### src/rtl/turn_charge_fsm.sv
// Turn controller for one player: waits for a fresh fire-key press while the
// player owns the turn, charges a power level while the key is held, flies
// the projectile for a fixed time, then pulses turn_done. An unanswered turn
// is forfeited after an idle timeout. All outputs are registered and carry
// the decode of the state being entered.
module turn_charge_fsm #(
    parameter int unsigned THROW_TICKS        = 65_000_000,
    parameter int unsigned PWR_W              = 8,
    parameter int unsigned PWR_STEP_TICKS     = 250_000,
    parameter int unsigned IDLE_TIMEOUT_TICKS = 650_000_000
) (
    input  logic             clk,
    input  logic             rst,
    input  logic             space,
    input  logic             my_turn,
    output logic             enable_draw,
    output logic [1:0]       index,
    output logic             space_pin_tx,
    output logic             throw_enable,
    output logic [PWR_W-1:0] power,
    output logic             turn_done,
    output logic             timed_out
);

    // Counter widths: each counter only ever holds 0 .. TICKS-1.
    localparam int unsigned THROW_W = (THROW_TICKS > 1) ? $clog2(THROW_TICKS) : 1;
    localparam int unsigned STEP_W  = (PWR_STEP_TICKS > 1) ? $clog2(PWR_STEP_TICKS) : 1;
    localparam int unsigned IDLE_W  = (IDLE_TIMEOUT_TICKS > 1) ? $clog2(IDLE_TIMEOUT_TICKS) : 1;

    localparam bit TIMEOUT_EN = (IDLE_TIMEOUT_TICKS > 0);

    // Terminal values; the idle one is unused when the timeout is disabled.
    localparam logic [THROW_W-1:0] THROW_LAST = THROW_W'(THROW_TICKS - 1);
    localparam logic [STEP_W-1:0]  STEP_LAST  = STEP_W'(PWR_STEP_TICKS - 1);
    localparam logic [IDLE_W-1:0]  IDLE_LAST  =
        IDLE_W'((IDLE_TIMEOUT_TICKS > 0) ? IDLE_TIMEOUT_TICKS - 1 : 0);

    localparam logic [PWR_W-1:0] PWR_MAX = {PWR_W{1'b1}};

    typedef enum logic [1:0] {
        IDLE   = 2'd0,
        CHARGE = 2'd1,
        THROW  = 2'd2,
        DONE   = 2'd3
    } state_t;

    state_t             state_reg, state_next;
    logic               space_q_reg;
    logic [STEP_W-1:0]  step_cnt_reg, step_cnt_next;
    logic [THROW_W-1:0] throw_cnt_reg, throw_cnt_next;
    logic [IDLE_W-1:0]  idle_cnt_reg, idle_cnt_next;
    logic [PWR_W-1:0]   power_reg, power_next;

    logic               enable_draw_reg, enable_draw_next;
    logic [1:0]         index_reg, index_next;
    logic               space_pin_tx_reg, space_pin_tx_next;
    logic               throw_enable_reg, throw_enable_next;
    logic               turn_done_reg, turn_done_next;
    logic               timed_out_reg, timed_out_next;

    // A press is a rising level on the (already synchronised) fire key.
    logic press;
    assign press = space & ~space_q_reg;

    // Next state, counters, power and the output decode of the entered state.
    always_comb begin
        state_next        = state_reg;
        step_cnt_next     = '0;
        throw_cnt_next    = '0;
        idle_cnt_next     = '0;
        power_next        = power_reg;
        timed_out_next    = 1'b0;

        if (!my_turn) begin
            // Losing the turn aborts silently from any state.
            state_next = IDLE;
            power_next = '0;
        end else begin
            case (state_reg)
                IDLE: begin
                    power_next = '0;
                    if (press) begin
                        // A press beats a coincident timeout expiry.
                        state_next = CHARGE;
                    end else if (TIMEOUT_EN && (idle_cnt_reg == IDLE_LAST)) begin
                        state_next     = DONE;
                        timed_out_next = 1'b1;
                    end else if (TIMEOUT_EN) begin
                        idle_cnt_next = idle_cnt_reg + 1'b1;
                    end
                end
                CHARGE: begin
                    if (!space) begin
                        // Release freezes power and launches the throw.
                        state_next = THROW;
                    end else if (step_cnt_reg == STEP_LAST) begin
                        if (power_reg != PWR_MAX) begin
                            power_next = power_reg + 1'b1;
                        end
                    end else begin
                        step_cnt_next = step_cnt_reg + 1'b1;
                    end
                end
                THROW: begin
                    if (throw_cnt_reg == THROW_LAST) begin
                        state_next = DONE;
                    end else begin
                        throw_cnt_next = throw_cnt_reg + 1'b1;
                    end
                end
                DONE: begin
                    state_next = IDLE;
                    power_next = '0;
                end
                default: begin
                    state_next = IDLE;
                    power_next = '0;
                end
            endcase
        end

        enable_draw_next  = 1'b0;
        index_next        = 2'd0;
        space_pin_tx_next = 1'b0;
        throw_enable_next = 1'b0;
        turn_done_next    = 1'b0;
        case (state_next)
            CHARGE: begin
                enable_draw_next  = 1'b1;
                index_next        = 2'd1;
                space_pin_tx_next = 1'b1;
            end
            THROW: begin
                index_next        = 2'd2;
                throw_enable_next = 1'b1;
            end
            DONE: begin
                index_next     = 2'd2;
                turn_done_next = 1'b1;
            end
            default: begin
                index_next = 2'd0;
            end
        endcase
    end

    // State, counters, key history and registered outputs.
    always_ff @(posedge clk) begin
        if (rst) begin
            state_reg        <= IDLE;
            space_q_reg      <= 1'b0;
            step_cnt_reg     <= '0;
            throw_cnt_reg    <= '0;
            idle_cnt_reg     <= '0;
            power_reg        <= '0;
            enable_draw_reg  <= 1'b0;
            index_reg        <= 2'd0;
            space_pin_tx_reg <= 1'b0;
            throw_enable_reg <= 1'b0;
            turn_done_reg    <= 1'b0;
            timed_out_reg    <= 1'b0;
        end else begin
            state_reg        <= state_next;
            space_q_reg      <= space;
            step_cnt_reg     <= step_cnt_next;
            throw_cnt_reg    <= throw_cnt_next;
            idle_cnt_reg     <= idle_cnt_next;
            power_reg        <= power_next;
            enable_draw_reg  <= enable_draw_next;
            index_reg        <= index_next;
            space_pin_tx_reg <= space_pin_tx_next;
            throw_enable_reg <= throw_enable_next;
            turn_done_reg    <= turn_done_next;
            timed_out_reg    <= timed_out_next;
        end
    end

    assign enable_draw  = enable_draw_reg;
    assign index        = index_reg;
    assign space_pin_tx = space_pin_tx_reg;
    assign throw_enable = throw_enable_reg;
    assign power        = power_reg;
    assign turn_done    = turn_done_reg;
    assign timed_out    = timed_out_reg;

endmodule

### config.mk
export PLATFORM = ihp-sg13g2
export DESIGN_NAME = turn_charge_fsm
export DESIGN_NICKNAME = d
export VERILOG_FILES = /design/src/rtl/turn_charge_fsm.sv
export SDC_FILE = /design/constraint.sdc
export NUM_CORES = 1
export LEC_CHECK = 0
export ABC_AREA = 1
export BUFFER_PORTS_ARGS = -buffer_cell sg13g2_buf_2
export CAP_MARGIN = 40
export CORE_MARGIN = 20
export CORE_UTILIZATION = 62
export CTS_CLUSTER_DIAMETER = 50
export CTS_CLUSTER_SIZE = 4
export DETAILED_ROUTE_END_ITERATION = 10
export GPL_ROUTABILITY_DRIVEN = 0
export PLACE_DENSITY = 0.88
export SYNTH_ARGS = -nofsm -noshare
export SYNTH_HDL_FRONTEND = slang
export SYNTH_SLANG_ARGS = --single-unit
### constraint.sdc
create_clock -name clk -period 2.9 [get_ports clk]
set_input_delay 0.29 -clock clk [delete_from_list [all_inputs] [get_ports clk]]
set_output_delay 0.29 -clock clk [all_outputs]
set_load 0.01 [all_outputs]
## Yosys cells after proc, flatten, opt, wreduce, memory -nomap -nowiden

Index checks and enable logic that the tools add are counted.
W data, S select, Z words.

- Bits in writable memories: 0
- Bits of input ports: 4
- Word-level logic and storage cells: 60
- Bits in registers: 91
- Output and inout bits: 15
- Memories kept: 0
- Memory bits (read-only): 0
- Latch bits: 0

- Magnitude comparators: 0
- Reductions and logical operators: 10
- $add $sub $neg: 4
- Eq/ne operators: 13
- Bitwise logic cells: 7
- Multipliers: 0
- Divide/modulo/power cells: 0
- Multiplexer cells: 15
- Shift operators: 0

Operators with widths:

| cell | count |
|---|---|
| $add A30 B1 Y30 const B | 1 |
| $eq A30 B30 Y1 const B | 1 |
| $add A26 B1 Y26 const B | 1 |
| $eq A26 B26 Y1 const B | 1 |
| $mux W8 | 3 |
| $add A18 B1 Y18 const B | 1 |
| $eq A18 B18 Y1 const B | 1 |
| $pmux W8 S2 | 1 |
| $mux W2 | 5 |
| $reduce_or A5 Y1 | 2 |
| $add A8 B1 Y8 const B | 1 |
| $eq A2 B2 Y1 const B | 4 |
| $ne A8 B8 Y1 const B | 1 |
| $pmux W2 S4 | 1 |
| $reduce_or A4 Y1 | 2 |
| $ne A2 B2 Y1 const B | 3 |
| $not A1 Y1 | 6 |
| $reduce_or A2 Y1 | 3 |
| $eq A2 B1 Y1 const B | 2 |
| $mux W1 | 4 |
| $pmux W2 S2 | 1 |
| $reduce_and A4 Y1 | 1 |
| $logic_not A2 Y1 | 1 |
| $reduce_bool A2 Y1 | 1 |
| $and A1 B1 Y1 | 1 |

## Depth between registers and ports, before layout

Gate-level depths: netlist of the first run.

- Depth in word-level cells: 8
- Gate-level depth with buffers: 18
- Depth with buffers taken out: 18

## Worst setup path before layout of the first run

OpenSTA, ideal clock, no wires.

- Kind: register to register
- From: reg throw_cnt_reg[0]
- To: reg throw_cnt_reg[25]
- Required time: 2.781 ns
- Arrival time: 1.593 ns
- Cell stages (with the launch flop): 12
- Library setup time: 0.119 ns
- Path buffers: 0
- Clock period less this slack: 1.712 ns
- Slack: 1.188 ns
- Path through: dfrbpq_1 nand2_2 nor3_2 nand4_1 nor3_2 nand4_1 nor3_2 nand4_1 nor3_2 nand3_1 nand2b_2 nor2b_2

- Cells in the longest elaborated chain, start to end: 2
- Elaborated cells between the ends (all ways): 3
- Those cells by class: add/sub: 1; eq/ne: 1; reduce/logical: 1

RTL lines:

| what | RTL line | text |
|---|---|---|
| start: declaration | 50 | `logic [THROW_W-1:0] throw_cnt_reg, throw_cnt_next;` |
| start signal: assignment | 166 | `throw_cnt_reg <= throw_cnt_next;` |
| parallel branches: the longest is 2 deep, another holds $add A26 B1 Y26 | n/a |  |

Several ways; the timed one is not identified.
A chain may end at the register's enable or synchronous reset.

## Final worst setup path of the first run

- From: reg step_cnt_reg[0]
- To: reg step_cnt_reg[17]

- Cells in the longest elaborated chain, start to end: 2
- Elaborated cells between the ends (all ways): 3
- Those cells by class: add/sub: 1; eq/ne: 1; reduce/logical: 1

RTL lines:

| what | RTL line | text |
|---|---|---|
| start: declaration | 49 | `logic [STEP_W-1:0] step_cnt_reg, step_cnt_next;` |
| start signal: assignment | 165 | `step_cnt_reg <= step_cnt_next;` |
| parallel branches: the longest is 2 deep, another holds $add A18 B1 Y18 | n/a |  |

Several ways; the timed one is not identified.

==> results.txt, run 1 <==
----------------------------------------------------
[Drt]
  Number of detailed-route iterations in the first pass ... 4
  Wire per inst ... 17.53 um
  ANT nets after route ... 0
  Ratio of routed vias to standard cells ... 5.314
  Detailed-route wire length ... roughly 11000 um
  Via count ... 3300
  Number of violations reported at the end of detailed-routing iteration 0 ... 169
  Detailed-route DRC error count ... 0

[Worst setup path]
  Kind of start point of the critical path ... flip-flop
  Max Fanout on Critical Path ... 3
  Critical path's slowest cell ... sg13g2_dfrbpq_1
  R2r endpoint ... step_cnt_reg[17]$_SDFF_PP0_
  Slowest cell delay on critical path ... about 210 ps
  Arr. time, crit path ... 2260 ps
  Setup slack on the worst flop-to-flop path ... 850 ps
  Worst Setup End Kind ... flip-flop
  Reg-to-reg startpoint ... step_cnt_reg[0]$_SDFF_PP0_
  Data required time at the worst endpoint ... approximately 3100 ps
  Crit path cell chain ... nand2_1 -> nor2b_2 -> nand2_1 -> nor2_2 -> nand2_1 -> nor2b_2 -> nand2_1 -> nor2b_2 -> nand2_1 -> nor2b_1 -> nand2_1 -> nor2b_2 -> nand2_1 -> nor2b_1 -> nand2_1 -> nor2b_1 -> xnor2_1 -> nor2_1
  Worst Reg2Reg Path Length in Cells ... 18
  Class of the most critical setup path ... reg -> reg
  Worst path most repeated cell ... sg13g2_nand2_1
  Worst setup path startpoint ... step_cnt_reg[0]$_SDFF_PP0_

[Run status]
  Status ... finished with violations
  Failing checks ... fanout limit

[Timing]
  Final setup vio count ... 0
  Highest achievable clock rate ... between 400 and 500 MHz
  Max-fanout violation count ... 1
  Time the final worst path needs with I/O delays and setup ... between 2000 and 2500 ps
  Worst slew margin relative to its limit ... 0.8788
  Sum of negative setup slack ... 0 ps
  Worst clock skew on the final layout ... approximately 4.1 ps
  Final worst setup slack ... around 850 ps
  Count of final max-slew check failures ... 0
  Setup repair after global routing missed its margin ... false
  Number of failing hold endpoints at the final stage ... 0
  Period utilisation layout ... 0.7062
  Tightest Pin Transition ... roughly 300 ps

[CTS]
  TritonCTS Buffers ... 17
  # Post-CTS Setup Buffers ... 0
  TritonCTS clock tree ... done
  CTS sink cnt ... a little over 90
  Worst-path clk slew ... about 30 ps
  Number of instances resized during post-cts repair ... 0
  Number of buffers added to fix hold violations after cts ... 0
  Clock insertion delay at the later pin of the skew report ... between 300 and 400 ps
  Root buffer cell ... sg13g2_buf_4
  Clock tree buffer depth ... 2
  Clock H-tree levels ... 4

[Yosys]
  Synthesis-stage register bit count ... 91
  Seq/Total Area, Yosys ... 0.5854
  Proportion of netlist area held by the largest area contributor ... 0.5854
  Synthesis warning total ... 1
  Netlist area before placement ... 0.007615 sq mm
  Cell type with the highest aggregate area in the netlist ... sg13g2_dfrbpq_1
  Per-instance average area after synthesis ... 15.64 sq um
  Synthesized netlist cell count ... slightly below 500
  Number of different library cells in the post-synthesis netlist ... 21
  Cell types occupying the most area after synthesis ... sg13g2_dfrbpq_1 59%, sg13g2_nor2_1 10%, sg13g2_nor3_1 8.7%

[Layout]
  Number of nets in the finished design ... about 620
  Flip-flop count of the largest register after layout ... 30
  Cell Count, Final, Fillers Out ... around 620
  Layout area overhead ... 16.61%
  # diodes ... 0
  Share of post-route cells with drive strength above 1 ... 0.08374
  Fill cell count ... around 510

[Global routing]
  Busiest metal layer after global routing ... Metal2
  Initial antenna violation count ... 0
  GR Util Metal4 ... 0
  Fraction of Metal2 tracks used by global routing ... 0.1856
  Aggregate global routing overflow ... 0
  Global-route wire length before repair ... about 19000 um
  Global routing usage summed across all routing layers ... 0.07149
  Pin count of the biggest net entering global routing ... 17
  Number of global-route vias before repair ... 3278
  Metal3 track demand over resource in global routing ... 0.1091

[Floorplan]
  Std cell rows ... 28
  Number of placed I/O pins ... 19
  Horizontal die dimension ... about 150 um
  Core area ... 0.01168 sq mm
  Initial Util ... 0.6517
  Full die area ... between 0.02 and 0.025 sq mm
  TAP cells ... 0
  Die Y ... ~150 um

[Power]
  Peak VDD IR ... 3.812 mV
  P_leak ... around 210 nW
  Power density over cell area ... approximately 280 mW/mm^2

[Hold path]
  Hold Path Cell Cnt ... 2
  End point of the worst hold path ... space_q_reg$_SDFF_PP0_
  Class of the most critical hold timing path ... in -> reg
  Hold_sp ... rst

[Place]
  Post-detail-place hpwl ... between 8000 and 9000 um
  Cell total after placement ... 599
  Placement-stage worst setup slack ... 892.0 ps
  Number of I/O port buffers ... 18

[Job]
  Number of violations of the max-capacitance limit ... 0

----------------------------------------------------
==> synthesized netlist by cell type (all sizes together) <==
| master | count |
|---|---|
| o21ai | 6 |
| nand2b | 1 |
| nor4 | 8 |
| dfrbpq | 91 |
| nand2 | 49 |
| a21oi | 17 |
| nor3 | 81 |
| buf | 6 |
| nor2 | 108 |
| and2 | 3 |
| tiehi | 1 |
| nor2b | 17 |
| xnor2 | 1 |
| nand3 | 4 |
| nand3b | 2 |
| inv | 78 |
| nand4 | 14 |
==> critical path: cells and delay by family (launching register included) <==
kind / cells / cell delay [ps]
xor+xnor: 1 / 130
flops: 1 / 210
simple gates: 17 / 1600
==> cells in the final DEF, fill, tap and decap left out, drive strengths merged <==
cell type / instances
xnor2: 1
and2: 3
nor3: 81
o21ai: 6
nor2: 108
inv: 83
nand4: 14
buf: 45
nand3: 4
dfrbpq: 91
nor2b: 17
tiehi: 91
nor4: 8
nand2: 49
nand3b: 2
nand2b: 1
a21oi: 17
==> report_power, final <==
group	internal, mW	total [mW]	switching, mW
sequential	1.70	1.70	0.00188
clock	0.421	0.718	0.297
combinational	0.00774	0.0389	0.0311
==> cell type report <==
type | count | area, sq um | share of cell area
Inverter | 78 | 424.6 | 0.04781
Sequential cell | 91 | 4458 | 0.5020
Clock buffer | 17 | 391.9 | 0.04414
Tie cell | 91 | 660.4 | 0.07438
Timing Repair Buffer | 28 | 235.9 | 0.02656
Multi-Input combinational cell | 311 | 2682 | 0.3020
Clock inverter | 5 | 27.22 | 0.003065
==> cells by family after synthesis <==
group	Yosys count	synth area share
and+or+nand+nor	287	0.3228
other	1	0.0009531
buffers and inverters	84	0.06147
xor gates and xnor gates	1	0.001906
AOI/OAI and AO/OA	23	0.02740
DFF	91	0.5854
==> how the worst max path moves through the flow <==
stage               slack, ps  cells past startpoint                      endpoint
floorplan                1190                     11  throw_cnt_reg[25]$_SDFF_PP0_
global route              590                     18   step_cnt_reg[17]$_SDFF_PP0_
finish                    850                     18   step_cnt_reg[17]$_SDFF_PP0_
CTS                       880                     18   step_cnt_reg[17]$_SDFF_PP0_
detailed placement        890                     18   step_cnt_reg[17]$_SDFF_PP0_
global placement         1060                     11  throw_cnt_reg[25]$_SDFF_PP0_
==> metal layers <==
metal / wire [um] / part of all wire / up-vias
Metal1: - / - / 1810
Metal2: 6173 / 0.57 / 1410
Metal3: 4434 / 0.41 / 80
Metal4: 280 / 0.026 / 0
Metal5: 0 / 0 / -
==> metrics by stage <==
step	hold WS, ps	utilization	power (mW)	area, sq um
after floorplan	245.6	-	1.748	8268
after global placement	257.4	0.7241	1.757	8461
after detailed placement	274.3	0.7241	1.758	8461
after CTS	65.85	0.7599	2.476	8880
after global routing	59.12	0.7599	2.532	8880
final	83.60	0.7599	2.461	8880
(Power assumes the default switching activity.)
==> run 2, diff against run 1 <==
Settings changed: ABC_AREA 1 to 0, CORE_UTILIZATION 62 to 61, PLACE_DENSITY 0.88 to 0.86.
Clock period 2.9 ns to 2.1 ns, I/O delays scaled along.
==> run 2 against run 1 <==
Largest cell class unchanged; non-clock buffer count rose by 5; utilization shrank 5.0 points; the flow still finishes with violations (fanout limit); first-iteration DRC count rose by 20%; clock skew is 0.53 ps lower; worst setup slack got worse by 370 ps; maximum frequency up 27%.
==> results.txt, run 2 <==
----------------------------------------------------
[Run status]
  Status ... finished with violations
  Failing checks ... fanout limit

[Yosys]
  Cell types occupying the most area after synthesis ... sg13g2_dfrbpq_1 51%, sg13g2_xor2_1 6.7%, sg13g2_nor2_1 6.0%
  Top flip-flop cell by instance count after synthesis ... sg13g2_dfrbpq_1
  Most common cell in the synthesized netlist ... sg13g2_dfrbpq_1
  Netlist area before placement ... 0.008711 sq mm (+14%)
  Number of different library cells in the post-synthesis netlist ... 32 (+52%)
  Proportion of netlist area held by the largest area contributor ... 0.5118 (-0.07364)
  List of most frequent post-synthesis cells ... 91 x sg13g2_dfrbpq_1, 72 x sg13g2_nor2_1, 40 x sg13g2_xor2_1, 33 x sg13g2_nand2_1, 32 x sg13g2_nand4_1
  Synthesis warning total ... 1 (unchanged)
  Synthesis-stage register bit count ... 91 (unchanged)
  Cell type with the highest aggregate area in the netlist ... sg13g2_dfrbpq_1
  Synthesized netlist cell count ... 490 (+0.62%)
  Per-instance average area after synthesis ... 17.78 sq um (+14%)
  Seq/Total Area, Yosys ... 0.5118 (-0.07364)

[Global routing]
  Global routing usage summed across all routing layers ... 0.06784 (-0.003642)
  Initial antenna violation count ... 0 (unchanged)
  Pin count of the biggest net entering global routing ... 17 (unchanged)
  Number of global-route vias before repair ... 3451 (+5.3%)
  Global-route wire length before repair ... 20660 um (+11%)
  Aggregate global routing overflow ... 0 (unchanged)

[Timing]
  Count of final max-slew check failures ... 0 (unchanged)
  Worst clock skew on the final layout ... 3.553 ps (-0.5334 ps)
  Tightest Pin Transition ... 420.7 ps (+116.8 ps)
  Sum of negative setup slack ... 0 ps (unchanged)
  Setup repair after global routing missed its margin ... false
  Time the final worst path needs with I/O delays and setup ... 1615 ps (-432.6 ps)
  Final setup vio count ... 0 (unchanged)
  Number of failing hold endpoints at the final stage ... 0 (unchanged)
  Worst slew margin relative to its limit ... 0.8322 (-0.04660)
  Max-fanout violation count ... 1 (unchanged)
  Highest achievable clock rate ... 619.0 MHz (+27%)
  Period utilisation layout ... 0.7693 (+0.06305)

[CTS]
  Number of instances resized during post-cts repair ... 0 (unchanged)
  TritonCTS Buffers ... 17 (unchanged)
  CTS sink cnt ... 91 (unchanged)
  Clock insertion delay at the later pin of the skew report ... 340 ps (about the same)
  Root buffer cell ... sg13g2_buf_4
  Worst-path clk slew ... 30 ps (about the same)
  Clock tree buffer depth ... 2 (unchanged)
  Clock H-tree levels ... 4 (unchanged)
  TritonCTS clock tree ... done

[Hold path]
  Class of the most critical hold timing path ... in -> reg
  Hold_sp ... space

[Worst setup path]
  Kind of start point of the critical path ... flip-flop
  Worst setup path startpoint ... throw_cnt_reg[16]$_SDFF_PP0_
  Worst Setup End Kind ... flip-flop
  Data required time at the worst endpoint ... 2310 ps (-810 ps)
  Max Fanout on Critical Path ... 8 (+5)
  Class of the most critical setup path ... reg -> reg
  Reg-to-reg startpoint ... throw_cnt_reg[16]$_SDFF_PP0_
  Arr. time, crit path ... 1830 ps (-430 ps)

[Floorplan]
  Full die area ... 0.02544 sq mm (+12%)
  Horizontal die dimension ... 159.5 um (+5.8%)
  Initial Util ... 0.6453 (-0.006412)
  TAP cells ... 0 (unchanged)
  Std cell rows ... 30 (+7.1%)
  Core area ... 0.01350 sq mm (+16%)
  Number of placed I/O pins ... 19 (unchanged)
  Die Y ... 159.5 um (+5.8%)

[Power]
  Cell-internal power ... 2.945 mW (+38%)
  Switching power total ... 0.4676 mW (+42%)
  Sequential fraction of design power ... 0.690 (-0.002)
  Part of the total power dissipated in combinational logic ... 0.016 (about the same)
  Power density over cell area ... 356.3 mW/mm^2 (+29%)
  Peak VDD IR ... 3.572 mV (-6.3%)
  Proportion of total power due to net switching ... 0.1370 (+0.002763)
  P_leak ... 293.8 nW (+38%)
  Part of the power in the clock network ... 0.295 (+0.003)

[Drt]
  Number of detailed-route iterations in the first pass ... 4 (unchanged)
  Detailed-route wire length ... 12260 um (+13%)
  Via count ... 3464 (+5.0%)
  ANT nets after route ... 0 (unchanged)
  Ratio of routed vias to standard cells ... 5.764 (+8.5%)
  Wire per inst ... 20.40 um (+16%)
  Number of violations reported at the end of detailed-routing iteration 0 ... 203 (+20%)
  Detailed-route DRC error count ... 0 (unchanged)

[Job]
  Number of violations of the max-capacitance limit ... 0 (unchanged)

[Place]
  Cell total after placement ... 578 (-3.5%)
  Post-detail-place hpwl ... 9276 um (+6.5%)
  Number of I/O port buffers ... 18 (unchanged)

[Layout]
  Fill cell count ... 593 (+16%)
  Flip-flop count of the largest register after layout ... 30 (unchanged)
  # diodes ... 0 (unchanged)
  Cell Count, Final, Fillers Out ... 601 (-3.2%)
  Top library cells by usage in the layout, fill and taps aside ... 91 x sg13g2_dfrbpq_1, 91 x sg13g2_tiehi, 72 x sg13g2_nor2_1, 40 x sg13g2_xor2_1, 33 x sg13g2_nand2_1
  Number of nets in the finished design ... 602 (-3.2%)
  Share of post-route cells with drive strength above 1 ... 0.1065 (+0.02275)
  Layout area overhead ... 9.956%

----------------------------------------------------
run 2: cell count changes after synthesis, moves of 18 or more:
cell,previous run,this run
sg13g2_nor2_1,107,72
sg13g2_xor2_1,0,40
sg13g2_inv_1,78,13
sg13g2_nor3_1,73,13
sg13g2_xnor2_1,1,31
sg13g2_nand3_1,4,25
sg13g2_nor2_2,1,21
sg13g2_nand4_1,14,32
run 2: timing repair:
item / in CTS / in global routing
setup buffers: 0 / 0
hold endpoints to repair: 1 / 0
hold buffers: 1 / 0
run 2: kinds of logic (layout without fill, tap and decap cells):
| logic type | after synthesis | after routing | share of synthesized area |
|---|---|---|---|
| AOI/OAI and AO/OA | 24 | 24 | 0.02664 |
| and+or+nand+nor | 256 | 256 | 0.2785 |
| buffers and inverters | 47 | 68 | 0.06395 |
| other | 1 | 91 | 0.0008332 |
| DFF | 91 | 91 | 0.5118 |
| xor gates and xnor gates | 71 | 71 | 0.1183 |
run 2: worst paths after layout:
| check | endpoint | slack, ps | depth (start not counted) |
|---|---|---|---|
| worst min-delay path | space_q_reg$_SDFF_PP0_ | 80 | 2 |
| worst max-delay path | throw_cnt_reg[16]$_SDFF_PP0_ | 480 | 6 |
| worst max register to register | throw_cnt_reg[16]$_SDFF_PP0_ | 480 | 6 |
| worst min register to register | idle_cnt_reg[0]$_SDFF_PP0_ | 320 | 1 |
run 2: final cells by class:
| type | instances | area (sq um) | area share |
|---|---|---|---|
| tie | 91 | 660.4 | 0.06895 |
| clock inverter | 5 | 27.22 | 0.002841 |
| multi-input combinational | 351 | 3689 | 0.3851 |
| timing repair buffer | 33 | 281.2 | 0.02936 |
| inverter | 13 | 70.76 | 0.007388 |
| sequential | 91 | 4458 | 0.4654 |
| clock buffer | 17 | 391.9 | 0.04092 |
run 2: stage by stage:
step	setup slack (ps)	hold slack, ps	power, mW	util	cell area, sq um
3_5_place_dp	481.7	313.3	2.428	0.6773	9143
3_3_place_gp	528.1	301.4	2.427	0.6773	9143
6_report	484.5	84.63	3.413	0.7095	9578
4_1_cts	468.8	77.85	3.429	0.7095	9578
5_1_grt	346.4	71.28	3.500	0.7095	9578
2_1_floorplan	902.2	262.8	2.422	-	9364
run 2: worst max-delay path, stage by stage, from the launching register on:
cell and delay, ps:
sg13g2_dfrbpq_1 230, sg13g2_and4_1 190, sg13g2_nand4_1 330, sg13g2_nor4_2 200
sg13g2_or2_1 220, sg13g2_buf_1 250, sg13g2_nor2_2 80
run 2: layer usage:
metal	wire (um)	GRT usage
Metal2	7309	0.1913
Metal3	4467	0.09123
Metal4	484	0.001064
Metal5	0	0
run 2: power groups by stage:
stage                     combinational [mW]  clock (mW)  sequential, mW
after floorplan                       0.0427           0            2.38
after global placement                0.0478           0            2.38
after detailed placement              0.0487           0            2.38
after CTS                             0.0500        1.03            2.35
after global routing                  0.0609        1.09            2.35
final                                 0.0531        1.01            2.35
==> run 3, diff against run 2 <==
Settings changed: CORE_UTILIZATION 61 to 55, PLACE_DENSITY 0.86 to 0.82.
Clock period 2.1 ns to 1.35 ns, I/O delays scaled along.
==> run 3 against run 2 <==
The flow still finishes with violations (fanout limit); sequential power grew 56%; first-iteration DRC count fell by 2.5%; clock power up 55%; die area increased by 8.1%; clock skew rose by 2.9 ps; register-to-register slack worse by 400 ps; via count is 0.58% higher; clock-buffer cell count did not move; final cell count rose by 5.5%; sequential cell count is the same; critical path type unchanged; largest cell class unchanged.
==> results.txt, run 3 (synthesized netlist as in run 2, its figures left out) <==
----------------------------------------------------
[Drt]
  ANT nets after route ... 0 (unchanged)
  Via count ... 3484 (+0.58%)
  Wire per inst ... 19.49 um (-4.5%)
  Metal4 routed wirelength ... 302 um (-38%)
  Ratio of routed vias to standard cells ... 5.495 (-4.7%)
  DRT Metal2 WL ... 7450 um (+1.9%)
  Detailed-route DRC error count ... 0 (unchanged)
  Number of detailed-route iterations in the first pass ... 4 (unchanged)
  Detailed-route wire length ... 12360 um (+0.79%)
  Number of violations reported at the end of detailed-routing iteration 0 ... 198 (-2.5%)
  Metal3 WL ... 4602 um (+3.0%)

[Global routing]
  Global routing usage summed across all routing layers ... 0.06267 (-0.005170)
  Number of global-route vias before repair ... 3515 (+1.9%)
  Initial antenna violation count ... 0 (unchanged)
  Global-route wire length before repair ... 20580 um (-0.42%)
  Aggregate global routing overflow ... 0 (unchanged)
  Pin count of the biggest net entering global routing ... 17 (unchanged)

[Layout]
  Number of nets in the finished design ... 635 (+5.5%)
  Layout area overhead ... 13.31%
  Top library cells by usage in the layout, fill and taps aside ... 91 x sg13g2_dfrbpq_1, 91 x sg13g2_tiehi, 72 x sg13g2_nor2_1, 40 x sg13g2_xor2_1, 34 x sg13g2_buf_1
  Flip-flop count of the largest register after layout ... 30 (unchanged)
  Area of all placed cells without fillers ... 0.009870 sq mm (+3.0%)
  Share of post-route cells with drive strength above 1 ... 0.1230 (+0.01654)
  # diodes ... 0 (unchanged)

[Place]
  Placement-stage worst setup slack ... 28.63 ps (-453.0 ps)
  Placement Cell Area ... 0.009322 sq mm (+2.0%)
  Number of I/O port buffers ... 18 (unchanged)
  Post-detail-place hpwl ... 9428 um (+1.6%)

[Floorplan]
  Std cell rows ... 32 (+6.7%)
  Full die area ... 0.02751 sq mm (+8.1%)
  TAP cells ... 0 (unchanged)
  Die Y ... 165.9 um (+4.0%)
  Horizontal die dimension ... 165.9 um (+4.0%)
  Number of placed I/O pins ... 19 (unchanged)
  Core area ... 0.01515 sq mm (+12%)
  Initial Util ... 0.5748 (-0.07046)

[Worst setup path]
  Slowest cell delay on critical path ... 210 ps (-120 ps)
  Max Fanout on Critical Path ... 7 (-1)
  Arr. time, crit path ... 1490 ps (-340 ps)
  R2r endpoint ... throw_cnt_reg[10]$_SDFF_PP0_
  Data required time at the worst endpoint ... 1570 ps (-740 ps)
  Worst Setup End Kind ... flip-flop
  Critical path's slowest cell ... sg13g2_nand4_1
  Setup slack on the worst flop-to-flop path ... 80 ps (-400 ps)
  Crit path cell chain ... and4_1 -> nand4_1 -> nor4_2 -> or2_1 -> buf_2 -> nor2_2
  Worst setup path startpoint ... throw_cnt_reg[19]$_SDFF_PP0_
  Kind of start point of the critical path ... flip-flop
  Class of the most critical setup path ... reg -> reg
  Worst Reg2Reg Path Length in Cells ... 6 (unchanged)
  Reg-to-reg startpoint ... throw_cnt_reg[19]$_SDFF_PP0_

[Power]
  P_leak ... 374.5 nW (+27%)
  Total chip power ... 5.316 mW (+56%)
  Power density over cell area ... 538.6 mW/mm^2 (+51%)
  Peak VDD IR ... 13.16 mV (+270%)

[Timing]
  Time the final worst path needs with I/O delays and setup ... 1269 ps (-346.3 ps)
  Worst slew margin relative to its limit ... 0.8869 (+0.05469)
  Final worst setup slack ... 80.84 ps (-403.7 ps)
  Tightest Pin Transition ... 283.6 ps (-137.1 ps)
  Period utilisation layout ... 0.9401 (+0.1709)
  Highest achievable clock rate ... 787.9 MHz (+27%)
  Number of failing hold endpoints at the final stage ... 0 (unchanged)
  Setup repair after global routing missed its margin ... false
  Sum of negative setup slack ... 0 ps (unchanged)
  Final setup vio count ... 0 (unchanged)
  Max-fanout violation count ... 1 (unchanged)
  Worst clock skew on the final layout ... 6.447 ps (+2.894 ps)
  Count of final max-slew check failures ... 0 (unchanged)

[CTS]
  TritonCTS clock tree ... done
  TritonCTS Buffers ... 17 (unchanged)
  CTS sink cnt ... 91 (unchanged)
  Worst-path clk slew ... 40 ps (about the same)
  Clock insertion delay at the later pin of the skew report ... 340 ps (about the same)
  Clock H-tree levels ... 4 (unchanged)
  Root buffer cell ... sg13g2_buf_4
  Clock tree buffer depth ... 2 (unchanged)

[Hold path]
  Hold_sp ... my_turn
  End point of the worst hold path ... timed_out$_SDFF_PP0_
  Class of the most critical hold timing path ... in -> reg
  Hold Path Cell Cnt ... 4 (+2)

[Run status]
  Failing checks ... fanout limit
  Status ... finished with violations

[Job]
  Number of violations of the max-capacitance limit ... 0 (unchanged)

----------------------------------------------------
-- run 3: layout make-up --
class                      instances  area (sq um)
clock inverter                     5         27.22
sequential                        91          4458
inverter                          13         70.76
multi-input combinational        351          3703
timing repair buffer              66         558.8
fill                             740          5284
clock buffer                      17         391.9
tie                               91         660.4
-- run 3: power by group --
| part | switching, mW | internal, mW |
|---|---|---|
| registers | 0.00543 | 3.66 |
| clock network | 0.661 | 0.905 |
| logic | 0.0629 | 0.0246 |
| total | 0.730 | 4.59 |
-- run 3: worst max-delay path, delay by kind of cell (launching register included) --
family | cells | cell delay, ps
AND/OR/NAND/NOR | 5 | 770
buffers and inverters | 1 | 170
flip-flops | 1 | 200
-- run 3: worst max-delay path by stage --
stage | end | depth (start not counted)
floorplan | throw_cnt_reg[16]$_SDFF_PP0_ | 9
global placement | throw_cnt_reg[17]$_SDFF_PP0_ | 6
detailed placement | power[4]$_SDFFE_PP0P_ | 6
CTS | power[4]$_SDFFE_PP0P_ | 6
global route | idle_cnt_reg[4]$_SDFF_PP0_ | 6
finish | throw_cnt_reg[10]$_SDFF_PP0_ | 6
-- run 3: per-stage QoR --
step	cells	hold slack, ps	utilization
CTS	627	90.96	0.6461
floorplan	580	187.8	-
finish	634	96.59	0.6513
detailed placement	602	264.1	0.6152
global placement	602	261.7	0.6152
global route	634	94.96	0.6513
-- run 3: what timing repair did --
action | CTS | global route
setup buffers | 0 | 7
setup endpoints to repair | 0 | 54
resized for setup | 0 | 7
hold buffers | 3 | 0
hold endpoints to repair | 2 | 0
-- run 3: metal layers --
layer,vias up,track usage,share of wire
Metal1,1916,-,-
Metal2,1503,0.1764,0.60
Metal3,63,0.08538,0.37
Metal4,2,0,0.024
Metal5,-,0,0.00024
